File: src/rtl/seg_scan_decoder.sv
// Recovers per-digit hex codes from a multiplexed, active-low 7-segment scan bus.
// Optional build macro SEG_SCAN_DECODER_STALE_EN: per-digit capture expiry after STALE_CYCLES.
module seg_scan_decoder #(
  parameter int STABLE_CYCLES = 16,
  parameter int STALE_CYCLES  = 2000000
) (
  input  logic        clk,
  input  logic        rst_n,
  input  logic [3:0]  an,
  input  logic [7:0]  seg,
  output logic [15:0] code,
  output logic [3:0]  dp,
  output logic [3:0]  valid,
  output logic [3:0]  blank,
  output logic [3:0]  unknown,
  output logic        upd
);

  typedef enum logic [1:0] {IDLE = 2'd0, SETTLE = 2'd1, HELD = 2'd2} state_t;

  localparam logic [7:0] STABLE_N = 8'(STABLE_CYCLES);

  if (STABLE_CYCLES < 2 || STABLE_CYCLES > 255 || STALE_CYCLES < 1) begin : g_param_check
    $error("seg_scan_decoder: STABLE_CYCLES must be 2..255 and STALE_CYCLES >= 1");
  end

  // Returns {hit, nibble}; nibble is 0 when the pattern is not a hex glyph.
  function automatic logic [4:0] f_glyph(input logic [6:0] g);
    case (g)
      7'h40:   f_glyph = {1'b1, 4'h0};
      7'h79:   f_glyph = {1'b1, 4'h1};
      7'h24:   f_glyph = {1'b1, 4'h2};
      7'h30:   f_glyph = {1'b1, 4'h3};
      7'h19:   f_glyph = {1'b1, 4'h4};
      7'h12:   f_glyph = {1'b1, 4'h5};
      7'h02:   f_glyph = {1'b1, 4'h6};
      7'h78:   f_glyph = {1'b1, 4'h7};
      7'h00:   f_glyph = {1'b1, 4'h8};
      7'h10:   f_glyph = {1'b1, 4'h9};
      7'h08:   f_glyph = {1'b1, 4'hA};
      7'h03:   f_glyph = {1'b1, 4'hB};
      7'h27:   f_glyph = {1'b1, 4'hC};
      7'h21:   f_glyph = {1'b1, 4'hD};
      7'h06:   f_glyph = {1'b1, 4'hE};
      7'h0E:   f_glyph = {1'b1, 4'hF};
      default: f_glyph = 5'b0_0000;
    endcase
  endfunction

  function automatic logic [7:0] f_sat_inc(input logic [7:0] c);
    f_sat_inc = (c == 8'hFF) ? c : c + 8'd1;
  endfunction

  state_t      r_state, w_state_nxt;
  logic [7:0]  r_cnt, w_cnt_nxt, w_cnt_inc;
  logic [3:0]  r_an_p0, r_an_p1;
  logic [7:0]  r_seg_p0, r_seg_p1;
  logic [15:0] r_code;
  logic [3:0]  r_dp, r_valid, r_blank, r_unknown;
  logic        r_upd;
  logic        w_commit, w_same, w_idle, w_blank, w_unknown;
  logic [4:0]  w_glyph;

  assign w_same    = ({r_an_p0, r_seg_p0} == {r_an_p1, r_seg_p1});
  assign w_idle    = &r_an_p0;
  assign w_cnt_inc = f_sat_inc(r_cnt);
  assign w_glyph   = f_glyph(r_seg_p0[6:0]);
  assign w_blank   = (r_seg_p0[6:0] == 7'h7F);
  assign w_unknown = !w_glyph[4] && !w_blank;

  always_comb begin
    w_state_nxt = r_state;
    w_cnt_nxt   = r_cnt;
    w_commit    = 1'b0;
    case (r_state)
      IDLE: begin
        w_cnt_nxt = 8'd0;
        if (!w_idle) begin
          w_state_nxt = SETTLE;
          w_cnt_nxt   = 8'd1;
        end
      end
      SETTLE: begin
        if (w_same) begin
          w_cnt_nxt = w_cnt_inc;
          if (w_cnt_inc >= STABLE_N) begin
            w_commit    = 1'b1;
            w_state_nxt = HELD;
          end
        end else if (w_idle) begin
          w_state_nxt = IDLE;
          w_cnt_nxt   = 8'd0;
        end else begin
          w_cnt_nxt = 8'd1;
        end
      end
      HELD: begin
        if (!w_same) begin
          w_state_nxt = w_idle ? IDLE : SETTLE;
          w_cnt_nxt   = w_idle ? 8'd0 : 8'd1;
        end
      end
      default: begin
        w_state_nxt = IDLE;
        w_cnt_nxt   = 8'd0;
      end
    endcase
  end

`ifdef SEG_SCAN_DECODER_STALE_EN
  localparam int TW = $clog2(STALE_CYCLES + 1);
  localparam logic [TW-1:0] STALE_MAX  = TW'(STALE_CYCLES);
  localparam logic [TW-1:0] STALE_LAST = TW'(STALE_CYCLES - 1);
  logic [TW-1:0] r_timer [4];
`endif

  // p0 holds the current sample S, p1 the sample before it
  always_ff @(posedge clk) begin
    if (!rst_n) begin
      r_state   <= IDLE;
      r_cnt     <= 8'd0;
      r_an_p0   <= 4'hF;
      r_seg_p0  <= 8'hFF;
      r_an_p1   <= 4'hF;
      r_seg_p1  <= 8'hFF;
      r_code    <= 16'h0000;
      r_dp      <= 4'h0;
      r_valid   <= 4'h0;
      r_blank   <= 4'h0;
      r_unknown <= 4'h0;
      r_upd     <= 1'b0;
`ifdef SEG_SCAN_DECODER_STALE_EN
      for (int i = 0; i < 4; i++) r_timer[i] <= '0;
`endif
    end else begin
      r_state  <= w_state_nxt;
      r_cnt    <= w_cnt_nxt;
      r_an_p0  <= an;
      r_seg_p0 <= seg;
      r_an_p1  <= r_an_p0;
      r_seg_p1 <= r_seg_p0;
      r_upd    <= w_commit;
      for (int i = 0; i < 4; i++) begin
        if (w_commit && !r_an_p0[i]) begin
          r_code[4*i +: 4] <= w_glyph[3:0];
          r_dp[i]          <= ~r_seg_p0[7];
          r_valid[i]       <= 1'b1;
          r_blank[i]       <= w_blank;
          r_unknown[i]     <= w_unknown;
`ifdef SEG_SCAN_DECODER_STALE_EN
          r_timer[i]       <= '0;
        end else begin
          if (r_timer[i] != STALE_MAX) r_timer[i] <= r_timer[i] + TW'(1);
          // Expiry keeps code and dp so the last reading stays inspectable
          if (r_timer[i] == STALE_LAST) begin
            r_valid[i]   <= 1'b0;
            r_blank[i]   <= 1'b0;
            r_unknown[i] <= 1'b0;
          end
`endif
        end
      end
    end
  end

  assign code    = r_code;
  assign dp      = r_dp;
  assign valid   = r_valid;
  assign blank   = r_blank;
  assign unknown = r_unknown;
  assign upd     = r_upd;

endmodule

File: config.mk
export PLATFORM = asap7
export DESIGN_NAME = seg_scan_decoder
export DESIGN_NICKNAME = d
export VERILOG_FILES = /design/src/rtl/seg_scan_decoder.sv
export SDC_FILE = /design/constraint.sdc
export NUM_CORES = 1
export LEC_CHECK = 0
export BUFFER_PORTS_ARGS = -buffer_cell BUFx2_ASAP7_75t_R
export CAP_MARGIN = 20
export CORE_MARGIN = 1
export CORE_UTILIZATION = 50
export CORNER = BC
export DETAILED_ROUTE_END_ITERATION = 6
export PLACE_DENSITY = 0.72
export SYNTH_ARGS = -nofsm -noshare
export SYNTH_HDL_FRONTEND = slang
export SYNTH_SLANG_ARGS = --single-unit
File: constraint.sdc
# times in ps, capacitances in fF
create_clock -name clk -period 315 [get_ports clk]
set_input_delay 63 -clock clk [delete_from_list [all_inputs] [get_ports clk]]
set_output_delay 63 -clock clk [all_outputs]
set_load 10 [all_outputs]
File: asap7_excerpts/config.mk
# Some lines of asap7/config.mk
# The design's config.mk overrides what is set with ?=.
export DONT_USE_CELLS          = *x1p*_ASAP7* *xp*_ASAP7*
export DONT_USE_CELLS          += SDF* ICG*
export MIN_ROUTING_LAYER       ?= M2
export MIN_CLK_ROUTING_LAYER   ?= M4
export MAX_ROUTING_LAYER       ?= M7
File: asap7_excerpts/tech.lef
# Some lines of asap7/lef/asap7_tech_1x_201209.lef
LAYER M1
  TYPE ROUTING ;
  DIRECTION VERTICAL ;
  PITCH 0.036 ;
  WIDTH 0.018 ;
END M1
LAYER M2
  TYPE ROUTING ;
  DIRECTION HORIZONTAL ;
  WIDTH 0.018 ;
  PITCH 0.045 0.036 ;
END M2
LAYER M3
  TYPE ROUTING ;
  DIRECTION VERTICAL ;
  PITCH 0.036 ;
  WIDTH 0.018 ;
END M3
LAYER M4
  TYPE ROUTING ;
  DIRECTION HORIZONTAL ;
  PITCH 0.048 ;
  WIDTH 0.024 ;
END M4
LAYER M5
  TYPE ROUTING ;
  DIRECTION VERTICAL ;
  PITCH 0.048 ;
  WIDTH 0.024 ;
END M5
LAYER M6
  TYPE ROUTING ;
  DIRECTION HORIZONTAL ;
  PITCH 0.064 ;
  WIDTH 0.032 ;
END M6
LAYER M7
  TYPE ROUTING ;
  DIRECTION VERTICAL ;
  PITCH 0.064 ;
  WIDTH 0.032 ;
  TYPE ROUTING ;
  DIRECTION VERTICAL ;
END M7
# Some lines of asap7/lef/asap7sc7p5t_28_R_1x_220121a.lef
SITE asap7sc7p5t
  CLASS CORE ;
  SIZE 0.054 BY 0.270 ;
END asap7sc7p5t
File: asap7_excerpts/setRC.tcl
# Some lines of asap7/setRC.tcl
# kohm/um and fF/um, for estimates until the routed wires are extracted.
set_layer_rc -layer M2 -resistance 4.62311E-02 -capacitance 1.84542E-01
set_layer_rc -layer M3 -resistance 3.63251E-02 -capacitance 1.53955E-01
set_layer_rc -layer M4 -resistance 2.03083E-02 -capacitance 1.89434E-01
set_layer_rc -layer M5 -resistance 1.93005E-02 -capacitance 1.71593E-01
set_layer_rc -layer M6 -resistance 1.18619E-02 -capacitance 1.76146E-01
set_layer_rc -layer M7 -resistance 1.25311E-02 -capacitance 1.47030E-01
set_wire_rc -signal -resistance 3.23151E-02 -capacitance 1.73323E-01
set_wire_rc -clock -resistance 5.13971E-02 -capacitance 1.44549E-01
File: asap7_excerpts/cells.lib
/* An excerpt, not the whole library; the values are those that the flow read. It holds, for a
   selection of cell families, the type with the most instances after synthesis (run 1). It also
   covers part of the worst setup path after layout (run 1). Delay tables are given for some arcs of
   that path, cut to the rows and columns near its slews and loads. Of an arc's conditions, only
   those that set its delay on the path are kept. Units and nominal conditions, the same in each
   file, are given once. Everything else is left out. */
/* asap7/lib/NLDM/asap7sc7p5t_INVBUF_RVT_FF_nldm_220122.lib.gz */
library (asap7sc7p5t_INVBUF_RVT_FF_nldm_211120) {
  delay_model : table_lookup;
  capacitive_load_unit (1,ff);
  leakage_power_unit : "1pW";
  time_unit : "1ps";
  voltage_unit : "1V";
  nom_temperature : 0;
  nom_voltage : 0.77;
  operating_conditions (PVT_0P77V_0C) {
    process : 1;
    temperature : 0;
    voltage : 0.77;
  }
  cell (INVx1_ASAP7_75t_R) {
    area : 0.04374;
    leakage_power () {
      value : 32.6162;
    }
    pin (Y) {
      direction : output;
      function : "!A";
    }
    pin (A) {
      direction : input;
      capacitance : 0.683716;
    }
  }
}
/* asap7/lib/NLDM/asap7sc7p5t_OA_RVT_FF_nldm_211120.lib.gz */
library (asap7sc7p5t_OA_RVT_FF_nldm_211120) {
  lu_table_template (delay_template_7x7_x1) {
    variable_1 : input_net_transition;
    variable_2 : total_output_net_capacitance;
  }
  cell (OA211x2_ASAP7_75t_R) {
    area : 0.11664;
    leakage_power () {
      value : 109.87;
    }
    pin (Y) {
      direction : output;
      function : "(A1 * B * C) + (A2 * B * C)";
      timing () {
        related_pin : "B";
        timing_sense : positive_unate;
        timing_type : combinational;
        when : "(A1 * !A2 * C)";
        cell_rise (delay_template_7x7_x1) {
          index_1 ("10, 20");
          index_2 ("1.44, 2.88");
          values ( \
            "21.0047, 23.8775", \
            "23.1398, 26.0131" \
          );
        }
      }
    }
    pin (A1) {
      direction : input;
      capacitance : 0.541166;
    }
    pin (A2) {
      direction : input;
      capacitance : 0.570419;
    }
    pin (B) {
      direction : input;
      capacitance : 0.437017;
    }
    pin (C) {
      direction : input;
      capacitance : 0.447261;
    }
  }
}
/* asap7/lib/NLDM/asap7sc7p5t_SIMPLE_RVT_FF_nldm_211120.lib.gz */
library (asap7sc7p5t_SIMPLE_RVT_FF_nldm_250407) {
  lu_table_template (delay_template_7x7) {
    variable_1 : input_net_transition;
    variable_2 : total_output_net_capacitance;
  }
  cell (NAND2x1_ASAP7_75t_R) {
    area : 0.08748;
    cell_leakage_power : 73.0228;
    leakage_power () {
      value : 73.0228;
    }
    pin (Y) {
      direction : output;
      function : "(!A) + (!B)";
      timing () {
        related_pin : "B";
        timing_sense : negative_unate;
        timing_type : combinational;
        cell_rise (delay_template_7x7) {
          index_1 ("40, 80");
          index_2 ("0.72, 1.44");
          values ( \
            "13.3297, 16.99", \
            "18.2496, 23.0692" \
          );
        }
      }
    }
    pin (A) {
      direction : input;
      capacitance : 1.07898;
    }
    pin (B) {
      direction : input;
      capacitance : 1.08055;
    }
  }
  cell (OR5x1_ASAP7_75t_R) {
    area : 0.11664;
    pin (Y) {
      direction : output;
      function : "(A) + (B) + (C) + (D) + (E)";
      timing () {
        related_pin : "B";
        timing_sense : positive_unate;
        timing_type : combinational;
        cell_fall (delay_template_7x7) {
          index_1 ("20, 40, 80");
          index_2 ("11.52, 23.04");
          values ( \
            "62.2066, 89.4968", \
            "66.4131, 93.7311", \
            "73.3213, 100.796" \
          );
        }
      }
    }
    pin (A) {
      direction : input;
      capacitance : 0.56734;
    }
    pin (B) {
      direction : input;
      capacitance : 0.522478;
    }
    pin (C) {
      direction : input;
      capacitance : 0.520474;
    }
    pin (D) {
      direction : input;
      capacitance : 0.52088;
    }
    pin (E) {
      direction : input;
      capacitance : 0.561649;
    }
  }
  cell (XOR2x1_ASAP7_75t_R) {
    area : 0.17496;
    pin (Y) {
      direction : output;
      function : "(A * !B) + (!A * B)";
      timing () {
        related_pin : "B";
        timing_sense : positive_unate;
        timing_type : combinational;
        when : "!A";
        cell_fall (delay_template_7x7) {
          index_1 ("20, 40, 80, 160");
          index_2 ("0.72, 1.44");
          values ( \
            "20.2538, 21.6601", \
            "25.0062, 26.4645", \
            "31.8193, 33.3687", \
            "41.675, 43.3797" \
          );
        }
      }
    }
    pin (A) {
      direction : input;
      capacitance : 1.70045;
    }
    pin (B) {
      direction : input;
      capacitance : 1.69692;
    }
  }
}
/* asap7/lib/NLDM/asap7sc7p5t_SEQ_RVT_FF_nldm_220123.lib */
library (asap7sc7p5t_SEQ_RVT_FF_nldm_220123) {
  lu_table_template (delay_template_7x7) {
    variable_1 : input_net_transition;
    variable_2 : total_output_net_capacitance;
  }
  cell (DFFHQNx1_ASAP7_75t_R) {
    area : 0.2916;
    leakage_power () {
      value : 150.698;
    }
    pin (QN) {
      direction : output;
      function : "IQN";
      timing () {
        related_pin : "CLK";
        timing_sense : non_unate;
        timing_type : rising_edge;
        cell_fall (delay_template_7x7) {
          index_1 ("20, 40");
          index_2 ("5.76, 11.52");
          values ( \
            "54.6668, 69.46", \
            "58.5865, 73.3693" \
          );
        }
      }
    }
    pin (CLK) {
      direction : input;
      capacitance : 0.52201;
    }
    pin (D) {
      direction : input;
      capacitance : 0.62135;
    }
    ff (IQN,IQNN) {
      clocked_on : "CLK";
      next_state : "!D";
    }
  }
}
# Use of the excerpt's cells after synthesis (run 1)
# lib_cell n area_um2
set synth_cell_usage {}
lappend synth_cell_usage {DFFHQNx1 67 19.537}
lappend synth_cell_usage {INVx1 55 2.406}
lappend synth_cell_usage {NAND2x1 46 4.024}
lappend synth_cell_usage {OA211x2 30 3.499}
lappend synth_cell_usage {OR5x1 7 0.816}
lappend synth_cell_usage {XOR2x1 1 0.175}
lappend synth_cell_usage {{types not in the excerpt (28)} 164 17.831}
lappend synth_cell_usage {total 370 48.289}

# Worst setup path after layout (run 1), arc by arc
# Extracted parasitics: loads include the wires, and delays are computed at the effective capacitance, not at the whole load.
dict set report layout_launch {
  kind {reg-to-reg}
  launch_clock_arrival_ps 45.5
}
# lib_cell pins edge_in_out wire_delay_in_ps in_slew_ps fanout output_load_fF arc_delay_ps out_arrival_ps
set layout_path_arcs {}
lappend layout_path_arcs {DFFHQNx1 {CLK -> QN} {rise -> fall} 0.0 23.5 10 10.76 66.7 112.2}
lappend layout_path_arcs {XOR2x1 {B -> Y} {fall -> fall} 2.6 66.9 1 0.83 29.8 144.6}
lappend layout_path_arcs {OR4x1 {D -> Y} {fall -> fall} 0.1 19.7 7 4.69 40.1 184.8}
lappend layout_path_arcs {OR5x1 {B -> Y} {fall -> fall} 0.5 31.1 10 12.13 64.7 250.0}
lappend layout_path_arcs {NAND2x1 {B -> Y} {fall -> rise} 2.0 71.3 1 0.57 16.2 268.2}
lappend layout_path_arcs {OA211x2 {B -> Y} {rise -> rise} 0.0 17.6 1 0.76 21.2 289.5}
dict set report layout_path_end {
  arrival_ps 289.6
  required_ps 353.5
  slack_ps 63.9
}

==> metrics, run 1 <==
status=complete, no violations; critical path fanouts, max=10; RSZ-0062 raised after global routing=no; first-pass GRT wire length=1360 um; Post-CTS Setup Bufs=0; final wirelength=821 um; Post-Syn Area=48.3 um^2; # IOs=47; Core Region=95.0 um^2; commonest cells in the netlist=DFFHQNx1 (67), INVx1 (55), NAND2x1 (46), OA211x2 (30), OR2x2 (15); max_cap viols=0; CP arrival=290 ps; site row count=36; top cells by area, synth=DFFHQNx1 (40%), NAND2x1 (8.3%), OA211x2 (7.2%); Ys Warns=1; DR pass1 iterations=4; Avg Inst Size Synth=0.131 um^2; Async S/R FF share, synth=0; Die W=11.8 um; CTS tree=done; post-synth cell types=34; Peak VDD IR=0.00369 V; M3 WL=378 um; hold buffer count at CTS=0; CTS H-tree lvls=3; count leader, synth=DFFHQNx1; largest net degree at the start of global routing=38; Worst-Skew Late Latency=46 ps; clock sinks=67; WP buf/inv=0; Die ar.=140 um^2; RePlAce Congestion=0.559; Worst Reg-to-Reg Cells=5; CTS buffer count=9; worst-path cell chain=XOR2x1 > OR4x1 > OR5x1 > NAND2x1 > OA211x2; hold slack=28.0 ps; sequential fraction of the synthesis area=0.405; Global Route Usage Sum=0.0755; Slew Viols, Final=0; Hold Path Origin=seg[2]; Post-DP HPWL=608 um; wire per inst=1.67 um; total power per unit cell area=12,200 nW/um^2; Synth-to-Final Area Change=13.6%; final net count=429; Critical Path Start Type=register; I/O Buffers=46; die height=11.8 um; largest area contributor in the netlist=DFFHQNx1; critical path required time=353 ps; Min-Delay Endpoint=r_seg_p0[2]; Total Power=671 uW; CP max-delay cell=DFFHQNx1; post-cts resize count=0; # fillers=474; ant diodes=0; share of cells above drive strength 1=0.386; minimum clock period=251 ps; Syn Inst Count=370; clk slew on worst S/H paths=24 ps; worst r2r dst=code[0]; Final ANT Viol Nets=0; initial drt markers=84; Slew headroom=0.714; via count=3,210; FF-to-FF setup slack=64 ps; clock skew=3.81 ps; Worst R2R Start=r_seg_p0[6]; Worst Setup Path Type=reg -> reg; Starting Density=0.508; Min-Delay Path Depth=2; Post-Syn Nets=384; Final Hold Violating Endpoints=0; root buffer cell=BUFx2; slowest stage delay, CP=67 ps; Final Cycle Share=0.797; vias in the first global route=3,047; leakage power=36.3 nW; Final Setup Violations=0; Largest delay share family, worst path=simple AND/OR/NAND/NOR gates; Clock Path Buffers=2; Synth top area share=0.405; gr ovfl total=0; Top FF cell, synth=DFFHQNx1; WL M2=345 um; #FFs+latches synth=67; type of the most critical hold path=in -> reg; CP Capture Type=register; Slew @ Worst Pin=91.5 ps; setup TNS=0 ps; # DRC=0; FMAX=3.98 GHz; WL M4=71 um; Via density=6.52
area by class of cell:
cell class                 count  area, um^2  area share
clock inverter                 1      0.0729     0.00133
sequential                    67        19.5       0.356
timing repair buffer          54        4.05      0.0739
tap                           72        2.10      0.0383
multi-input combinational    228        24.7       0.450
inverter                      55        2.41      0.0439
clock buffer                  15        1.98      0.0362
logic make-up (layout without fill, tap and decap cells):
group                     Yosys count  in the layout  share of synthesized area
AOI/OAI and AO/OA                  64             64                      0.152
xor gates and xnor gates           26             26                     0.0867
buffers and inverters              75            125                     0.0839
DFF                                67             67                      0.405
and+or+nand+nor                   138            138                      0.273
placed cells by master, fill, tap and decap left out, types with 2 or more instances in the layout:
master and n:
AND2x2 7, AND3x1 10, AND4x1 6, AND5x1 2, AO21x1 9, AO32x1 2
AOI21x1 7, BUFx12 3, BUFx2 56, BUFx3 8, DFFHQNx1 67, INVx1 55
NAND2x1 46, NAND3x1 3, NOR2x1 10, OA211x2 30, OA21x2 7, OAI21x1 5
OR2x2 15, OR3x1 14, OR3x2 4, OR4x1 11, OR5x1 7, XNOR2x2 14
XOR2x2 11
state kept, by name, summed over array words and instances (netlist names):
| register | cells |
|---|---|
| r_seg_p0 | 8 |
| r_cnt | 8 |
| r_state | 2 |
| blank | 4 |
| r_an_p1 | 4 |
| dp | 4 |
| r_an_p0 | 4 |
| valid | 4 |
| code | 16 |
| upd | 1 |
| unknown | 4 |
| r_seg_p1 | 8 |
where the power goes:
| part | switching [mW] | internal, mW |
|---|---|---|
| sequential | 0.00846 | 0.323 |
| clock | 0.116 | 0.157 |
| combinational | 0.0317 | 0.0350 |
worst max-delay path by stage:
stage / from / to / cells past startpoint
floorplan: r_seg_p0[3] / code[0] / 5
global placement: r_seg_p0[6] / code[0] / 5
detailed placement: r_seg_p0[6] / code[8] / 5
CTS: r_seg_p0[6] / blank[0] / 5
global route: r_seg_p0[6] / code[0] / 5
finish: r_seg_p0[6] / code[0] / 5
through the flow:
stage,std cells,util,area [um^2],worst slack (ps)
after global placement,476,0.556,52.8,66.5
after global routing,492,0.577,54.9,59.1
after detailed placement,476,0.556,52.8,63.2
final,492,0.577,54.9,63.9
after floorplan,370,-,48.3,94.7
after CTS,492,0.577,54.9,65.1
layer usage:
metal / up-vias / global-route usage / share of wire
M3: 166 / 0.144 / 0.46
M6: 0 / 0 / 0
M2: 1688 / 0.169 / 0.42
M4: 25 / 0.0291 / 0.086
M1: 1331 / - / -
M5: 0 / 0.0289 / 0.030
M7: - / 0 / 0
Power figures use the tool's default switching activity.
==> inputs of run 2 (changes only) <==
==> constraint.sdc (replaced) <==
# times in ps, capacitances in fF
create_clock -name clk -period 260 [get_ports clk]
set_input_delay 52 -clock clk [delete_from_list [all_inputs] [get_ports clk]]
set_output_delay 52 -clock clk [all_outputs]
set_load 10 [all_outputs]
==> run 2 against run 1 <==
Effect of this change: clock power increased by 18%; cell area up 0.48%; via count grew 1.4%; maximum frequency increased by 6.7%; critical path depth unchanged; final cell count up 0.61%; hold slack got worse by 11 ps; clock skew about the same; largest power group unchanged; total power is 20% higher; non-clock buffer count rose by 4; sequential share of layout area is 0.17 points lower; first-iteration DRC count rose by 15%.
==> metrics, run 2 (synthesis gave the netlist of run 1 again) <==
largest net degree at the start of global routing=28; Worst-Skew Late Latency=46 ps; leakage power=36.7 nW; WP buf/inv=0; first-pass GRT wire length=1390 um; minimum clock period=235 ps; Slew Viols, Final=0; M3 WL=406 um; Largest delay share family, worst path=simple AND/OR/NAND/NOR gates; max reg flops=16; RePlAce Congestion=0.552; switch share=0.236; # IOs=47; die height=11.8 um; CTS tree=done; Switch Pwr=190 uW; FMAX=4.25 GHz; vias in the first global route=3,072; total power per unit cell area=14,600 nW/um^2; Die W=11.8 um; most frequent cells in the layout=DFFHQNx1 (67), BUFx2 (56), INVx1 (55); clock skew=3.85 ps; WL M4=69 um; I/O Buffers=46; type of the most critical hold path=in -> reg; post-cts resize count=0; Slew @ Worst Pin=77.6 ps; root buffer cell=BUFx2; share of cells above drive strength 1=0.390; wire per inst=1.68 um; Global Route Usage Sum=0.0771; hold buffer count at CTS=0; FF-to-FF setup slack=25 ps; critical path fanouts, max=10; Post-DP HPWL=633 um; slowest stage delay, CP=66 ps; Final Hold Violating Endpoints=0; clock sinks=67; Starting Density=0.508; pre-CTS WS=24.2 ps; critical path required time=298 ps; Worst R2R Start=r_an_p0[3]; Peak VDD IR=0.00438 V; Clock Path Buffers=2; CTS buffer count=9; Critical Path Stages=5; Worst Reg-to-Reg Cells=5; Slew headroom=0.758; CP arrival=273 ps; Synth-to-Final Area Change=14.1%; Critical Path Start Type=register; Clk pwr share=0.400; CP max-delay cell=OR5x1; Final Setup Violations=0; final net count=433; via count=3,255; max_cap viols=0; final wirelength=830 um; status=complete, no violations; top layer in use=M5; setup TNS=0 ps; WL M2=332 um; gr ovfl total=0; CTS H-tree lvls=3; RSZ-0062 raised after global routing=no; DR pass1 iterations=4; Worst setup startpoint=r_an_p0[3]; CP Capture Type=register; part of the power in registers=0.495; worst r2r dst=blank[2]; Setup crit end=blank[2]; Via density=6.58; Pint=617 uW; Die ar.=140 um^2; # DRC=0; Final Cycle Share=0.905; Post-CTS Setup Bufs=0; Final ANT Viol Nets=0; Worst Setup Path Type=reg -> reg; clk slew on worst S/H paths=26 ps; logic gate share of total power=0.104; site row count=36; worst-path cell chain=XOR2x2 > OR4x1 > OR5x1 > NAND2x1 > OA211x2; setup ws final=24.6 ps; Core Region=95.0 um^2; commonest non-fill, non-tap cell in the layout=DFFHQNx1; ant diodes=0; initial drt markers=97; Finished Core Util=0.580
-- run 2: cell count changes in the layout (fill, tap and decap cells not counted), sizes merged --
cell and delta:
BUF +3
-- run 2: worst min path at each step --
stage               slack [ps]          end  cells after the start      from
floorplan                   35     valid[0]                      1  valid[0]
detailed placement          37     valid[2]                      1  valid[2]
global route                13  r_seg_p0[1]                      2    seg[1]
finish                      17  r_seg_p0[1]                      2    seg[1]
CTS                         16  r_seg_p0[5]                      2    seg[5]
global placement            36     valid[2]                      1  valid[2]
-- run 2: worst reg2reg max path, stage by stage, from the launching register on --
cell and delay, ps:
DFFHQNx1 55, XOR2x2 26, OR4x1 40, OR5x1 67
NAND2x1 19, OA211x2 21
-- run 2: layout make-up --
type	instances	area [um^2]
Clock buffer	14	1.87
Clock inverter	1	0.102
Fill cell	486	39.9
Inverter	55	2.41
Multi-Input combinational cell	228	24.7
Sequential cell	67	19.5
Tap cell	72	2.10
Timing Repair Buffer	58	4.40
-- run 2: power groups by stage --
stage / clock network, mW / logic (mW) / registers [mW]
3_3_place_gp: 0 / 0.0833 / 0.415
2_1_floorplan: 0 / 0.0732 / 0.414
4_1_cts: 0.327 / 0.0842 / 0.400
3_5_place_dp: 0 / 0.0839 / 0.415
5_1_grt: 0.339 / 0.0877 / 0.401
6_report: 0.323 / 0.0842 / 0.400
-- run 2: per-stage QoR --
| step | std cells | power, mW | instance area, um^2 | hold slack, ps |
|---|---|---|---|---|
| after floorplan | 370 | 0.487 | 48.3 | 35.4 |
| after global placement | 480 | 0.499 | 53.1 | 36.4 |
| after detailed placement | 480 | 0.499 | 53.1 | 36.7 |
| after CTS | 495 | 0.811 | 55.1 | 15.9 |
| after global routing | 495 | 0.828 | 55.1 | 12.8 |
| final | 495 | 0.807 | 55.1 | 17.1 |
-- run 2: layer usage --
| layer | vias to the layer above | track usage |
|---|---|---|
| M7 | - | 0 |
| M6 | 0 | 0 |
| M5 | 0 | 0.0271 |
| M4 | 28 | 0.0259 |
| M3 | 152 | 0.154 |
| M2 | 1737 | 0.171 |
| M1 | 1338 | - |
==> inputs of run 3 (changes only) <==
--- a/config.mk
+++ b/config.mk
@@ -7,6 +7,7 @@
 export LEC_CHECK = 0
 export BUFFER_PORTS_ARGS = -buffer_cell BUFx2_ASAP7_75t_R
 export CAP_MARGIN = 20
+export CORE_ASPECT_RATIO = 0.6
 export CORE_MARGIN = 1
 export CORE_UTILIZATION = 50
 export CORNER = BC
==> run 3 against run 2 <==
Effect of this change: sequential share of layout area increased by 0.61 points; global-route usage increased by 0.54 points; sequential power is essentially flat; worst setup slack gained 0.22 ps; total power down 7.5%; critical path type unchanged; largest cell class unchanged.
==> metrics, run 3 (synthesis gave the netlist of run 1 again) <==
Total Power=746 uW; Pint=563 uW; Worst Setup Path Type=reg -> reg; Die ar.=141 um^2; total power per unit cell area=13,800 nW/um^2; Slew @ Worst Pin=79.6 ps; type of the most critical hold path=in -> reg; I/O Buffers=46; status=complete, no violations; part of the power in registers=0.538; vias in the first global route=3,124; Via density=7.03; clock skew=2.84 ps; Core Region=92.1 um^2; Clock Path Buffers=2; share of cells above drive strength 1=0.392; CTS H-tree lvls=3; post-cts resize count=0; logic gate share of total power=0.113; clock sinks=67; switch share=0.246; Peak VDD IR=0.00269 V; Placed Area=52.6 um^2; die height=9.61 um; hold buffer count at CTS=0; Worst-Skew Late Latency=46 ps; commonest non-fill, non-tap cell in the layout=DFFHQNx1; # IOs=47; ant diodes=0; minimum clock period=235 ps; largest net degree at the start of global routing=22; critical path fanouts, max=10; FMAX=4.25 GHz; CTS tree=done; final net count=433; final wirelength=891 um; Switch Pwr=183 uW; site row count=27; max reg flops=16; wire per inst=1.86 um; max_cap viols=0; first-pass GRT wire length=1460 um; Slew Viols, Final=0; root buffer cell=BUFx4; RSZ-0062 raised after global routing=no; Final ANT Viol Nets=0; Final Setup Violations=0; Post-CTS Setup Bufs=0; clk slew on worst S/H paths=16 ps; Final Cycle Share=0.905; via count=3,361; initial drt markers=109; leakage power=36.1 nW; Die W=14.7 um; Critical Path Start Type=register; most frequent cells in the layout=DFFHQNx1 (67), INVx1 (55), BUFx2 (49); post-route cell area=54.2 um^2; Slew headroom=0.751; Finished Core Util=0.588; Starting Density=0.524; gr ovfl total=0; Final Hold Violating Endpoints=0; DR pass1 iterations=3; CP arrival=273 ps; critical path required time=298 ps; RePlAce Congestion=0.544; hold slack=18.1 ps; # DRC=0; setup TNS=0 ps; Post-DP HPWL=663 um; CP Capture Type=register; Global Route Usage Sum=0.0825; CTS buffer count=9; Synth-to-Final Area Change=12.2%; # fillers=504; Clk pwr share=0.349
[run 3: cell types whose count changed in the layout (fill, tap and decap cells not counted), sizes merged]
cell	previous run	this run
BUF	72	73
[run 3: power groups by stage]
stage / clock (mW) / combinational (mW) / sequential (mW)
after global placement: 0 / 0.0834 / 0.415
after detailed placement: 0 / 0.0838 / 0.415
after global routing: 0.275 / 0.0877 / 0.402
final: 0.260 / 0.0841 / 0.402
after CTS: 0.263 / 0.0840 / 0.402
after floorplan: 0 / 0.0732 / 0.414
[run 3: critical path: stages, from the launching register on]
cell	delay, ps
DFFHQNx1	54
XOR2x2	26
OR4x1	40
OR5x1	65
NAND2x1	17
OA211x2	21
[run 3: final timing paths]
kind	from	end	slack [ps]	cells after the start
worst max-delay path	r_an_p0[1]	blank[1]	25	5
worst min-delay path	seg[6]	r_seg_p0[6]	18	2
worst max register to register	r_an_p0[1]	blank[1]	25	5
worst min register to register	valid[2]	valid[2]	37	1
[run 3: per-layer routing]
metal / global-route usage / wire, um / up-vias
M4: 0.0358 / 104 / 39
M6: 0 / 0 / 0
M1: - / - / 1338
M7: 0 / 0 / -
M2: 0.205 / 385 / 1759
M3: 0.138 / 373 / 225
M5: 0.0272 / 27 / 0
[run 3: layout make-up]
type	count	area, um^2	share of cell area
clock buffers	15	1.49	0.0274
clock inverters	1	0.0729	0.00135
inverters	55	2.41	0.0444
multi-input cells	228	24.7	0.456
flip-flops and latches	67	19.5	0.361
well taps	54	1.57	0.0291
repair buffers	58	4.40	0.0813
[run 3: per-stage QoR]
stage / instances / setup WS, ps
finish: 478 / 24.8
global route: 478 / 19.7
CTS: 478 / 28.2
detailed placement: 462 / 24.6
global placement: 462 / 24.5
floorplan: 370 / 39.7
